**config.mk**
```make
export PLATFORM = ihp-sg13g2
export DESIGN_NAME = sad_search_ctrl
export DESIGN_NICKNAME = d
export VERILOG_FILES = /design/src/rtl/sad_pkg.sv /design/src/rtl/sad4_lane.sv /design/src/rtl/sad_search_ctrl.sv
export SDC_FILE = /design/constraint.sdc
export NUM_CORES = 1
export LEC_CHECK = 0
export BUFFER_PORTS_ARGS = -buffer_cell sg13g2_buf_2
export CAP_MARGIN = 40
export CORE_UTILIZATION = 56
export CTS_CLUSTER_DIAMETER = 150
export CTS_CLUSTER_SIZE = 5
export DETAILED_ROUTE_END_ITERATION = 10
export PLACE_DENSITY_LB_ADDON = 0.2
export SYNTH_ARGS = -nofsm -noshare
export SYNTH_HDL_FRONTEND = slang
export SYNTH_SLANG_ARGS = --single-unit
```
**constraint.sdc**
```tcl
create_clock -name Clk -period 11.1 [get_ports Clk]
set_clock_uncertainty 0.2 [all_clocks]
set_input_delay 1.665 -clock Clk [delete_from_list [all_inputs] [get_ports Clk]]
set_output_delay 1.665 -clock Clk [all_outputs]
set_load 0.01 [all_outputs]
```
**src/rtl/sad_pkg.sv**
```systemverilog
// rtl/sad_pkg.sv - shared state encoding and constants for the SAD search controller
package sad_pkg;

  typedef enum logic [2:0] {
    S_IDLE  = 3'd0,
    S_ISSUE = 3'd1,
    S_DRAIN = 3'd2,
    S_CMP   = 3'd3,
    S_DONE  = 3'd4
  } sad_state_t;

  localparam logic [31:0] SAD_INIT = 32'hFFFF_FFFF;

  localparam int TW_W = 4;
  localparam int TH_W = 6;
  localparam int SC_W = 8;

endpackage

```
**src/rtl/sad4_lane.sv**
```systemverilog
// rtl/sad4_lane.sv - combinational 4-lane unsigned absolute-difference sum
module sad4_lane (
  input  logic [31:0] i_a,
  input  logic [31:0] i_b,
  output logic [31:0] o_sum
);

  logic [7:0] w_diff [4];
  logic [9:0] w_total;

  for (genvar g = 0; g < 4; g++) begin : g_lane
    logic [7:0] w_a;
    logic [7:0] w_b;
    assign w_a = i_a[8*g +: 8];
    assign w_b = i_b[8*g +: 8];
    // Subtract the smaller byte from the larger so the lane never wraps
    assign w_diff[g] = (w_a >= w_b) ? (w_a - w_b) : (w_b - w_a);
  end

  assign w_total = {2'b00, w_diff[0]} + {2'b00, w_diff[1]}
                 + {2'b00, w_diff[2]} + {2'b00, w_diff[3]};
  assign o_sum   = {22'd0, w_total};

endmodule

```
**src/rtl/sad_search_ctrl.sv**
```systemverilog
// rtl/sad_search_ctrl.sv - block-matching SAD search sequencer; SAD_EARLY_TERM_EN enables early candidate abandon
module sad_search_ctrl
  import sad_pkg::*;
#(
  parameter int AW = 16
) (
  input  logic          Clk,
  input  logic          Reset,
  input  logic          start,
  input  logic [AW-1:0] frame_base,
  input  logic [AW-1:0] frame_stride,
  input  logic [AW-1:0] tmpl_base,
  input  logic [3:0]    tmpl_w,
  input  logic [5:0]    tmpl_h,
  input  logic [7:0]    search_w,
  input  logic [7:0]    search_h,
  output logic          f_rd,
  output logic [AW-1:0] f_addr,
  input  logic [31:0]   f_rdata,
  output logic          t_rd,
  output logic [AW-1:0] t_addr,
  input  logic [31:0]   t_rdata,
  output logic          busy,
  output logic          done,
  output logic [31:0]   best_sad,
  output logic [7:0]    best_x,
  output logic [7:0]    best_y
);

  sad_state_t r_state;
  sad_state_t w_next_state;

  logic [TW_W-1:0] r_tw, r_c;
  logic [TH_W-1:0] r_th, r_r;
  logic [SC_W-1:0] r_sw, r_sh, r_cx, r_cy;
  logic [AW-1:0]   r_stride, r_tbase;
  logic [AW-1:0]   r_cand, r_cand_row, r_f_row, r_f_addr, r_t_addr;
  logic [31:0]     r_acc, r_best;
  logic [SC_W-1:0] r_best_x, r_best_y;
  logic            r_rd_d, r_zero_wait;

  logic [31:0]     w_lane, w_acc_next;
  logic [AW-1:0]   w_next_cand;
  logic            w_zero_dim, w_row_end, w_last_rd, w_col_end, w_last_cand, w_abandon;

  sad4_lane u_lane (
    .i_a   (f_rdata),
    .i_b   (t_rdata),
    .o_sum (w_lane)
  );

  assign w_acc_next  = r_acc + w_lane;
  assign w_zero_dim  = (tmpl_w == '0) || (tmpl_h == '0) || (search_w == '0) || (search_h == '0);
  assign w_row_end   = (r_c == r_tw - TW_W'(1));
  assign w_last_rd   = w_row_end && (r_r == r_th - TH_W'(1));
  assign w_col_end   = (r_cx == r_sw - SC_W'(1));
  assign w_last_cand = w_col_end && (r_cy == r_sh - SC_W'(1));
  // Top-left of the next candidate: one word right, or first column of the next row
  assign w_next_cand = w_col_end ? (r_cand_row + r_stride) : (r_cand + AW'(1));

`ifdef SAD_EARLY_TERM_EN
  // A partial sum already at or above the best can never win, so stop reading it
  assign w_abandon = (r_state == S_ISSUE) && r_rd_d && (w_acc_next >= r_best);
`else
  assign w_abandon = 1'b0;
`endif

  assign best_sad = r_best;
  assign best_x   = r_best_x;
  assign best_y   = r_best_y;

  // State register
  always_ff @(posedge Clk) begin
    if (Reset) r_state <= S_IDLE;
    else       r_state <= w_next_state;
  end

  // Next-state decode; the zero-dimension path holds DONE one extra cycle before pulsing
  always_comb begin
    w_next_state = r_state;
    case (r_state)
      S_IDLE:  if (start) w_next_state = w_zero_dim ? S_DONE : S_ISSUE;
      S_ISSUE: if (w_last_rd || w_abandon) w_next_state = S_DRAIN;
      S_DRAIN: w_next_state = S_CMP;
      S_CMP:   w_next_state = w_last_cand ? S_DONE : S_ISSUE;
      S_DONE:  w_next_state = r_zero_wait ? S_DONE : S_IDLE;
      default: w_next_state = S_IDLE;
    endcase
  end

  // Output decode: read strobes and addresses only while issuing
  always_comb begin
    f_rd   = 1'b0;
    t_rd   = 1'b0;
    f_addr = '0;
    t_addr = '0;
    busy   = 1'b0;
    done   = 1'b0;
    case (r_state)
      S_ISSUE: begin
        f_rd   = 1'b1;
        t_rd   = 1'b1;
        f_addr = r_f_addr;
        t_addr = r_t_addr;
        busy   = 1'b1;
      end
      S_DRAIN, S_CMP: busy = 1'b1;
      S_DONE: begin
        done = !r_zero_wait;
        busy = r_zero_wait;
      end
      default: ;
    endcase
  end

  // Datapath: config latch, incremental address walkers, accumulator and best tracking
  always_ff @(posedge Clk) begin
    if (Reset) begin
      r_tw        <= '0;
      r_th        <= '0;
      r_sw        <= '0;
      r_sh        <= '0;
      r_stride    <= '0;
      r_tbase     <= '0;
      r_c         <= '0;
      r_r         <= '0;
      r_cx        <= '0;
      r_cy        <= '0;
      r_cand      <= '0;
      r_cand_row  <= '0;
      r_f_row     <= '0;
      r_f_addr    <= '0;
      r_t_addr    <= '0;
      r_acc       <= '0;
      r_best      <= SAD_INIT;
      r_best_x    <= '0;
      r_best_y    <= '0;
      r_rd_d      <= 1'b0;
      r_zero_wait <= 1'b0;
    end else begin
      r_rd_d <= (r_state == S_ISSUE);
      if (r_rd_d) r_acc <= w_acc_next;
      case (r_state)
        S_IDLE: if (start) begin
          r_tw        <= tmpl_w;
          r_th        <= tmpl_h;
          r_sw        <= search_w;
          r_sh        <= search_h;
          r_stride    <= frame_stride;
          r_tbase     <= tmpl_base;
          r_c         <= '0;
          r_r         <= '0;
          r_cx        <= '0;
          r_cy        <= '0;
          r_cand      <= frame_base;
          r_cand_row  <= frame_base;
          r_f_row     <= frame_base;
          r_f_addr    <= frame_base;
          r_t_addr    <= tmpl_base;
          r_acc       <= '0;
          r_best      <= SAD_INIT;
          r_best_x    <= '0;
          r_best_y    <= '0;
          r_zero_wait <= w_zero_dim;
        end
        S_ISSUE: begin
          r_t_addr <= r_t_addr + AW'(1);
          if (w_row_end) begin
            r_c      <= '0;
            r_r      <= r_r + TH_W'(1);
            r_f_row  <= r_f_row + r_stride;
            r_f_addr <= r_f_row + r_stride;
          end else begin
            r_c      <= r_c + TW_W'(1);
            r_f_addr <= r_f_addr + AW'(1);
          end
        end
        S_CMP: begin
          if (r_acc < r_best) begin
            r_best   <= r_acc;
            r_best_x <= r_cx;
            r_best_y <= r_cy;
          end
          if (w_col_end) begin
            r_cx       <= '0;
            r_cy       <= r_cy + SC_W'(1);
            r_cand_row <= w_next_cand;
          end else begin
            r_cx <= r_cx + SC_W'(1);
          end
          r_cand   <= w_next_cand;
          r_f_row  <= w_next_cand;
          r_f_addr <= w_next_cand;
          r_t_addr <= r_tbase;
          r_c      <= '0;
          r_r      <= '0;
          r_acc    <= '0;
        end
        S_DONE: r_zero_wait <= 1'b0;
        default: ;
      endcase
    end
  end

endmodule
```
Word level (Yosys, flattened, before mapping). Cells that the tools add are included.

Flip-flop bits (word level): 249. Bits of input ports: 141. Output and inout bits: 84. Logic and storage cells: 137.

Add/sub/neg operators: 25. Magnitude comparators: 5. Eq/ne operators: 13. Multiplexer cells: 49. Reduce and logical (&&, ||, !) cells: 23.

Operator list (count): 16-bit one-hot mux with 3 select lines (3); 16-bit two-way mux (8); 32-bit two-way mux (4); 32-bit one-hot mux with 2 select lines (2); 8-bit two-way mux (9); 16-bit one-hot mux with 2 select lines (2); 8-bit one-hot mux with 2 select lines (4); 8-bit subtractor (8); 16-bit by 1-bit adder with 16-bit output, second input constant (3); 16-bit adder (2); 32-bit by 10-bit adder with 32-bit output (1); 8-bit >= comparator (4); 32-bit < comparator (1); 10-bit by 8-bit adder with 10-bit output (2); 6-bit one-hot mux with 3 select lines (1); 8-bit by 1-bit adder with 8-bit output, second input constant (2); 8-bit equality test (2); 8-bit zero test (2); 8-bit by 1-bit subtractor with 8-bit output, second input constant (2); 3-bit two-way mux (5); 3-bit one-hot mux with 5 select lines (1); 6-bit two-way mux (2); 4-bit one-hot mux with 3 select lines (1); 2-bit != test, second input constant (5); 24 further kinds (39).

Longest topological paths before layout. Gate-level depths: netlist of the first run.

Depth after elaboration: 9. Mapped depth: 34. Depth with buffers taken out: 22.

Hierarchy. A second synthesis of the first run with hierarchy kept.

Cells, all modules: 3124. Area, all modules: 39837.7 sq um.

By module, submodules not included: sad_search_ctrl (instances 1, cells each 2414, area an instance 32803.8 sq um, sequential area each 12198.2 sq um); sad4_lane (instances 1, cells each 710, area an instance 7033.9 sq um, sequential area each 0.0 sq um).

Worst setup path before layout of the first run. No wires, ideal clock.

Path type: input -> register. Start point: in t_rdata[8]. End point: reg r_acc[18]. Library setup time: 123 ps. Arrival: 5118 ps. Data required time: 10777 ps. Slack: 5659 ps. Cell stages on the path: 33. Buffers on the path: 11. Cells stage by stage: nor2b_1 -> buf_4 -> a221oi_1 -> buf_2 -> nand4_1 -> and3_1 -> buf_4 -> a221oi_1 -> buf_4 -> o21ai_1 -> a21o_1 -> buf_4 -> a21o_1 -> buf_2 -> and4_1 -> nor4_2 -> xnor2_1 -> xnor2_1 -> buf_4 -> buf_4 -> nor3_1 -> nor3_2 -> a221oi_1 -> nor4_2 -> nand2_1 -> and3_1 -> buf_4 -> nor4_2 -> a21o_1 -> buf_8 -> buf_8 -> nand3b_1 -> a21oi_1.

Word-level cells in the longest chain between the ends: 9. Elaborated cells on any way between the ends: 11. Classes of those cells: 6 x add/sub; 1 x order compare; 4 x mux.

Ends and longest elaborated chain: start: declaration (line sad_search_ctrl.sv:22) `input logic [31:0] t_rdata,`; 8-bit subtractor or 8-bit >= comparator (tied branches) (line sad4_lane.sv:17) `assign w_diff[g] = (w_a >= w_b) ? (w_a - w_b) : (w_b - w_a);`; 8-bit two-way mux (*) (line sad4_lane.sv:17); 8-bit by 8-bit adder with 9-bit output (*) (line sad4_lane.sv:20) `assign w_total = {2'b00, w_diff[0]} + {2'b00, w_diff[1]}`; 10-bit by 8-bit adder with 10-bit output (*) (2 in a row) (line sad4_lane.sv:21) `+ {2'b00, w_diff[2]} + {2'b00, w_diff[3]};`; 32-bit by 10-bit adder with 32-bit output (*) (line sad_search_ctrl.sv:52) `assign w_acc_next = r_acc + w_lane;`; 32-bit two-way mux (*) (line sad_search_ctrl.sv:142) `if (r_rd_d) r_acc <= w_acc_next;`; 32-bit two-way mux (line sad_search_ctrl.sv:144) `S_IDLE: if (start) begin`; 32-bit one-hot mux with 2 select lines (*) (line sad_search_ctrl.sv:143) `case (r_state)`; end signal: assignment (line sad_search_ctrl.sv:142); end: declaration (line sad_search_ctrl.sv:38) `logic [31:0] r_acc, r_best;`.

Every way passes the cells marked *; elsewhere a longest branch is shown, timed or not. A chain may end at the register's enable or synchronous reset.

Final worst setup path of the first run.
Start point: in t_rdata[8]. End point: reg r_acc[29].

The elaborated chain is that of the path after synthesis.

==> impl_metrics.env, run 1 <==
export IMPL_antenna_found_initial=0
export IMPL_die_w_um=291
export IMPL_drive_gt1_frac=0.0963
export IMPL_cts_buffer_depth=3
export IMPL_cts_setup_buffers=0
export IMPL_vias=19500
export IMPL_synth_comb_area_leader="simple AND/OR/NAND/NOR gates"
export IMPL_synth_cells=2875
export IMPL_hold_buffers=0
export IMPL_cp_slowest_cell="a221oi_1"
export IMPL_tightest_slew_ps=632
export IMPL_multi_input_area_um2=20900
export IMPL_max_cap_violations=0
export IMPL_synthFlopType="dfrbpq_1"
export IMPL_maxSlewViolCount=0
export IMPL_crit_path_cell_trace="buf_2 > nor2b_1 > a221oi_1 > nand4_1 > and3_1 > a221oi_1 > o21ai_1 > a21o_1 > a22oi_1 > nor2_1 > a22oi_1 > a21oi_1 > a221oi_1 > o21ai_1 > xnor2_1 > a21oi_1 > a22oi_1 > nand4_1 > nand3_1 > a21oi_2 > o21ai_1 > buf_1 > nand4_1 > mux2_1"
export IMPL_io_pin_count=225
export IMPL_drc=0
export IMPL_synth_area_leader_cell="dfrbpq_1"
export IMPL_fillCellCount=3484
export IMPL_path_clk_slew_ps=20
export IMPL_rows=67
export IMPL_hold_class="flip-flop to flip-flop"
export IMPL_synth_top_area_frac=0.332
export IMPL_drt_pre_antenna_iters=5
export IMPL_yosys_area_share_simple=0.288
export IMPL_critPathCaptureType="flip-flop"
export IMPL_cts_resized=0
export IMPL_fmax_ghz=0.156
export IMPL_cts_buffers=59
export IMPL_final_area_um2=41400
export IMPL_status="completed"
export IMPL_synthXorXnorAreaFrac=0.0790
export IMPL_dp_slack_ps=4460
export IMPL_gr_total_overflow=0
export IMPL_dieArea_um2=84800
export IMPL_place_area_um2=38600
export IMPL_grt_pass1_wl_mm=122
export IMPL_initial_core_util=0.567
export IMPL_regArea_um2=12200
export IMPL_rsz0062_at_grt="no"
export IMPL_via_per_inst=6.09
export IMPL_syn2layout_area_growth_pct=12.5
export IMPL_total_power_mw=3.39
export IMPL_min_period_ps=6420
export IMPL_coreArea_um2=64800
export IMPL_cp_start_kind="primary input"
export IMPL_hold_viol=0
export IMPL_tap_cells=0
export IMPL_peakVddDrop_uv=10000
export IMPL_grt_usage=0.116
export IMPL_synth_compound_area_frac=0.185
export IMPL_cts_htree_levels=3
export IMPL_slew_headroom=0.748
export IMPL_fin_crit_sh=0.578
export IMPL_yosysMostFrequentCell="nand2_1"
export IMPL_fp_dieH_um=291
export IMPL_fin_worst_hold_slack_ps=83.4
export IMPL_tritoncts="built"
export IMPL_crit_arrival_ps=6430
export IMPL_setup_ws_ps=4680
export IMPL_clkLatencyLatePin_ps=340
export IMPL_wl_mm=76.7
export IMPL_avgSynthCellArea_um2=12.8
export IMPL_synth_area_mux_share=0.0158
export IMPL_ys_ff_latch=249
export IMPL_drv_fanout=0
export IMPL_synth_cell_types=38
export IMPL_tns_ps=0
export IMPL_cp_slowest_stage_delay_ps=540
export IMPL_ys_seq_area_frac=0.332
export IMPL_yosysWarnings=1
export IMPL_cts_sinks=249
export IMPL_grt_pass1_vias=19200
export IMPL_globalplace_congestion=0.529
export IMPL_antenna_cells=0
export IMPL_crit_family="compound AO/OA/AOI/OAI gates"
export IMPL_total_leakage_power_nw=1670
export IMPL_drtIter0Drc=1216
export IMPL_cp_max_fo=8
export IMPL_wl_per_cell_um=23.9
export IMPL_cp_required_ps=11110
export IMPL_power_per_cell_area_nw_per_um2=81.8
export IMPL_worstSetupPathType="primary input to flip-flop"
export IMPL_grt_max_degree=9
export IMPL_netlist_top_cells_area="dfrbpq_1 (33%), nand2_1 (7.0%), a21oi_1 (6.5%)"
export IMPL_syn_area_um2=36800
export IMPL_synth_common_cells="nand2_1 (354), buf_1 (276), nor2_1 (274)"
export IMPL_postRouteAntennaNets=0
export IMPL_dp_hpwl_mm=61.3
export IMPL_finalSetupViolCount=0
export IMPL_port_buffers=224
export IMPL_cts_root_buffer="buf_8"
export IMPL_nets=3344
export IMPL_path_buf_inv=2
==> state kept, by name (all words and copies together) (netlist names) <==
register / flops
best_sad: 32
r_acc: 32
r_cand: 16
r_cand_row: 16
r_f_addr: 16
r_f_row: 16
r_stride: 16
r_t_addr: 16
r_tbase: 16
best_x: 8
best_y: 8
r_cx: 8
r_cy: 8
r_sh: 8
r_sw: 8
r_r: 6
r_th: 6
r_c: 4
r_tw: 4
r_state: 3
r_rd_d: 1
r_zero_wait: 1
==> metal layers <==
layer | vias to the layer above | wire length [um] | track usage
Metal1 | 10200 | - | -
Metal2 | 8780 | 39400 | 0.283
Metal3 | 574 | 34300 | 0.188
Metal4 | 2 | 3110 | 0.00106
Metal5 | - | 4 | 0
==> where the power goes <==
| part | internal (mW) | switching, mW |
|---|---|---|
| clock network | 0.785 | 0.331 |
| logic | 0.370 | 0.552 |
| registers | 1.30 | 0.0509 |
==> tightest hold or removal path, stage by stage (launching register included) <==
cell      delay (ps)
dfrbpq_1         170
nand2_1           40
o21ai_1           40
==> kinds of logic after synthesis <==
logic type                count (synthesis)
DFF                                     249
buffers and inverters                   471
other                                     1
muxes                                    32
AOI/OAI and AO/OA                       688
xor gates and xnor gates                200
and+or+nand+nor                        1234
==> cell usage in the layout (no fill, tap or decap), types with 34 or more instances in the layout <==
cell type | synthesis | layout
nand2b_1 | 58 | 58
a22oi_1 | 75 | 75
buf_16 | 0 | 56
nor3_1 | 103 | 103
nand3b_1 | 34 | 34
nor2_1 | 274 | 274
and2_1 | 110 | 110
buf_1 | 276 | 148
nand2_1 | 354 | 354
dfrbpq_1 | 249 | 249
xnor2_1 | 140 | 140
nor2b_1 | 88 | 88
o21ai_1 | 259 | 259
nand3_1 | 78 | 78
buf_2 | 26 | 224
a221oi_1 | 43 | 43
a21o_1 | 43 | 43
tiehi | 1 | 249
xor2_1 | 60 | 60
a21oi_1 | 264 | 264
inv_1 | 118 | 119
==> through the flow <==
| stage | cells | util |
|---|---|---|
| after floorplan | 3123 | - |
| after global placement | 3142 | 0.596 |
| after detailed placement | 3142 | 0.596 |
| after CTS | 3208 | 0.639 |
| after global routing | 3208 | 0.639 |
| final | 3208 | 0.639 |
==> final cells by class <==
type | instances | area share
multi-input cells | 2154 | 0.504
flip-flops and latches | 249 | 0.295
inverters | 118 | 0.0155
repair buffers | 372 | 0.0751
clock inverters | 1 | 0.000132
tie cells | 249 | 0.0437
clock buffers | 65 | 0.0665
==> worst paths after layout <==
path                           start                       end  slack, ps  cells after the start
min reg2reg  r_cand[10]$_SDFFE_PP0P_   r_cand[10]$_SDFFE_PP0P_         80                      2
min          r_cand[10]$_SDFFE_PP0P_   r_cand[10]$_SDFFE_PP0P_         80                      2
max                       t_rdata[8]      r_acc[29]$_SDFF_PP0_       4680                     24
max reg2reg      r_acc[2]$_SDFF_PP0_  best_sad[9]$_SDFFE_PP1P_       6840                     28
Note: power is estimated with default switching activity, not from simulation.
==> run 2, diff against run 1 <==
clock period = 6.2 ns   (was 11.1 ns; I/O delays follow)
==> impl_metrics.env, run 2 (synthesized netlist as in run 1, its figures left out) <==
export IMPL_wl_metal2_mm=40.7
export IMPL_power_per_cell_area_nw_per_um2=147
export IMPL_vias=19700
export IMPL_dr_wl_metal4_mm=2.94
export IMPL_port_buffers=224
export IMPL_cts_setup_buffers=0
export IMPL_cp_start_kind="primary input"
export IMPL_via_per_inst=6.15
export IMPL_die_w_um=291
export IMPL_nets=3343
export IMPL_power_frac_comb=0.275
export IMPL_p_sw_mw=1.69
export IMPL_cts_sinks=249
export IMPL_tritoncts="built"
export IMPL_fmax_ghz=0.176
export IMPL_fin_crit_sh=0.918
export IMPL_peakVddDrop_uv=5170
export IMPL_drc=0
export IMPL_maxSlewViolCount=0
export IMPL_gr_total_overflow=0
export IMPL_critPathCaptureType="flip-flop"
export IMPL_antenna_cells=0
export IMPL_grt_pass1_vias=19200
export IMPL_wl_mm=78.2
export IMPL_seqPwrFrac=0.397
export IMPL_rsz0062_at_grt="no"
export IMPL_syn2layout_area_growth_pct=12.5
export IMPL_cp_required_ps=6210
export IMPL_drive_gt1_frac=0.0964
export IMPL_total_power_mw=6.08
export IMPL_cts_buffer_depth=3
export IMPL_grt_pass1_wl_mm=124
export IMPL_clkLatencyLatePin_ps=330
export IMPL_cts_root_buffer="buf_8"
export IMPL_wl_metal3_mm=34.4
export IMPL_tns_ps=0
export IMPL_path_clk_slew_ps=20
export IMPL_hold_viol=0
export IMPL_grt_max_degree=9
export IMPL_dp_hpwl_mm=62.5
export IMPL_initial_core_util=0.567
export IMPL_layout_commonest_cell="nand2_1"
export IMPL_drtIter0Drc=1220
export IMPL_top_layer="Metal5"
export IMPL_fillCellCount=3479
export IMPL_clkPwrFrac=0.328
export IMPL_globalplace_congestion=0.530
export IMPL_dieArea_um2=84800
export IMPL_cts_resized=0
export IMPL_intPower_mw=4.39
export IMPL_hold_buffers=0
export IMPL_min_period_ps=5690
export IMPL_tap_cells=0
export IMPL_status="completed"
export IMPL_cp_max_fo=8
export IMPL_final_util=0.638
export IMPL_io_pin_count=225
export IMPL_hold_class="flip-flop to flip-flop"
export IMPL_postRouteAntennaNets=0
export IMPL_swShare=0.278
export IMPL_wl_per_cell_um=24.4
export IMPL_worstSetupPathType="primary input to flip-flop"
export IMPL_max_cap_violations=0
export IMPL_total_leakage_power_nw=1680
export IMPL_drt_pre_antenna_iters=5
export IMPL_grt_usage=0.118
export IMPL_slew_headroom=0.575
export IMPL_finalSetupViolCount=0
export IMPL_cts_htree_levels=3
export IMPL_fp_dieH_um=291
export IMPL_final_cell_mix="nand2_1 (354), nor2_1 (274), a21oi_1 (264), o21ai_1 (259)"
export IMPL_rows=67
export IMPL_drv_fanout=0
export IMPL_cts_buffers=59
export IMPL_antenna_found_initial=0
export IMPL_tightest_slew_ps=1070
export IMPL_crit_arrival_ps=5700
export IMPL_coreArea_um2=64800
==> run 2: cell types whose count changed in the layout (fill, tap and decap cells not counted), sizes merged <==
| cell | previous run | this run |
|---|---|---|
| buf | 437 | 436 |
==> run 2: path summary, 6_finish.rpt <==
check | from | to | slack [ps] | cells after the start
worst max-delay path | t_rdata[8] | r_acc[30]$_SDFF_PP0_ | 510 | 24
worst min register to register | r_cand[10]$_SDFFE_PP0P_ | r_cand[10]$_SDFFE_PP0P_ | 80 | 2
worst min-delay path | r_cand[10]$_SDFFE_PP0P_ | r_cand[10]$_SDFFE_PP0P_ | 80 | 2
worst max register to register | r_acc[2]$_SDFF_PP0_ | best_sad[9]$_SDFFE_PP1P_ | 2160 | 26
==> run 2: worst max-delay path, stage by stage <==
cell      delay (ps)
buf_2             60
nor2b_1          120
a221oi_1         310
nand4_1          190
and3_1           150
a221oi_1         380
o21ai_1          210
a21o_1           240
a22oi_1          280
nor2_1           120
a22oi_1          260
and2_1           180
a221oi_1         140
a221oi_1         320
o21ai_1          240
and4_1           160
nor4_2           210
nand2_1          120
nand3_1           80
a21oi_2           80
o21ai_1          390
buf_1            210
nand4_1          150
mux2_1           160
==> run 2: power groups by stage <==
stage	clock [mW]	combinational [mW]	sequential (mW)
final	1.99	1.67	2.41
after floorplan	0	1.44	2.37
after detailed placement	0	1.63	2.43
after CTS	2.01	1.64	2.41
after global routing	2.08	1.84	2.43
after global placement	0	1.56	2.42
==> run 2: through the flow <==
step	cell area, um^2	instances	worst slack (ps)	hold slack (ps)
2_1_floorplan	38600	3123	1490	62.5
3_3_place_gp	38600	3141	672	75.7
3_5_place_dp	38600	3141	326	75.9
4_1_cts	41400	3207	680	82.4
5_1_grt	41400	3207	200	104
6_report	41400	3207	510	82.4
==> run 2: layout make-up <==
| type | count | area, um^2 | share of cell area |
|---|---|---|---|
| sequential | 249 | 12200 | 0.295 |
| timing repair buffer | 371 | 3100 | 0.0749 |
| clock buffer | 65 | 2750 | 0.0665 |
| multi-input combinational | 2154 | 20900 | 0.504 |
| clock inverter | 1 | 5.44 | 0.000132 |
| inverter | 118 | 642 | 0.0155 |
| tie | 249 | 1810 | 0.0437 |
==> run 2: routing by layer <==
metal   up-vias  track usage
Metal1    10200            -
Metal5        -            0
Metal3      601        0.188
Metal4        9      0.00242
Metal2     8938        0.291
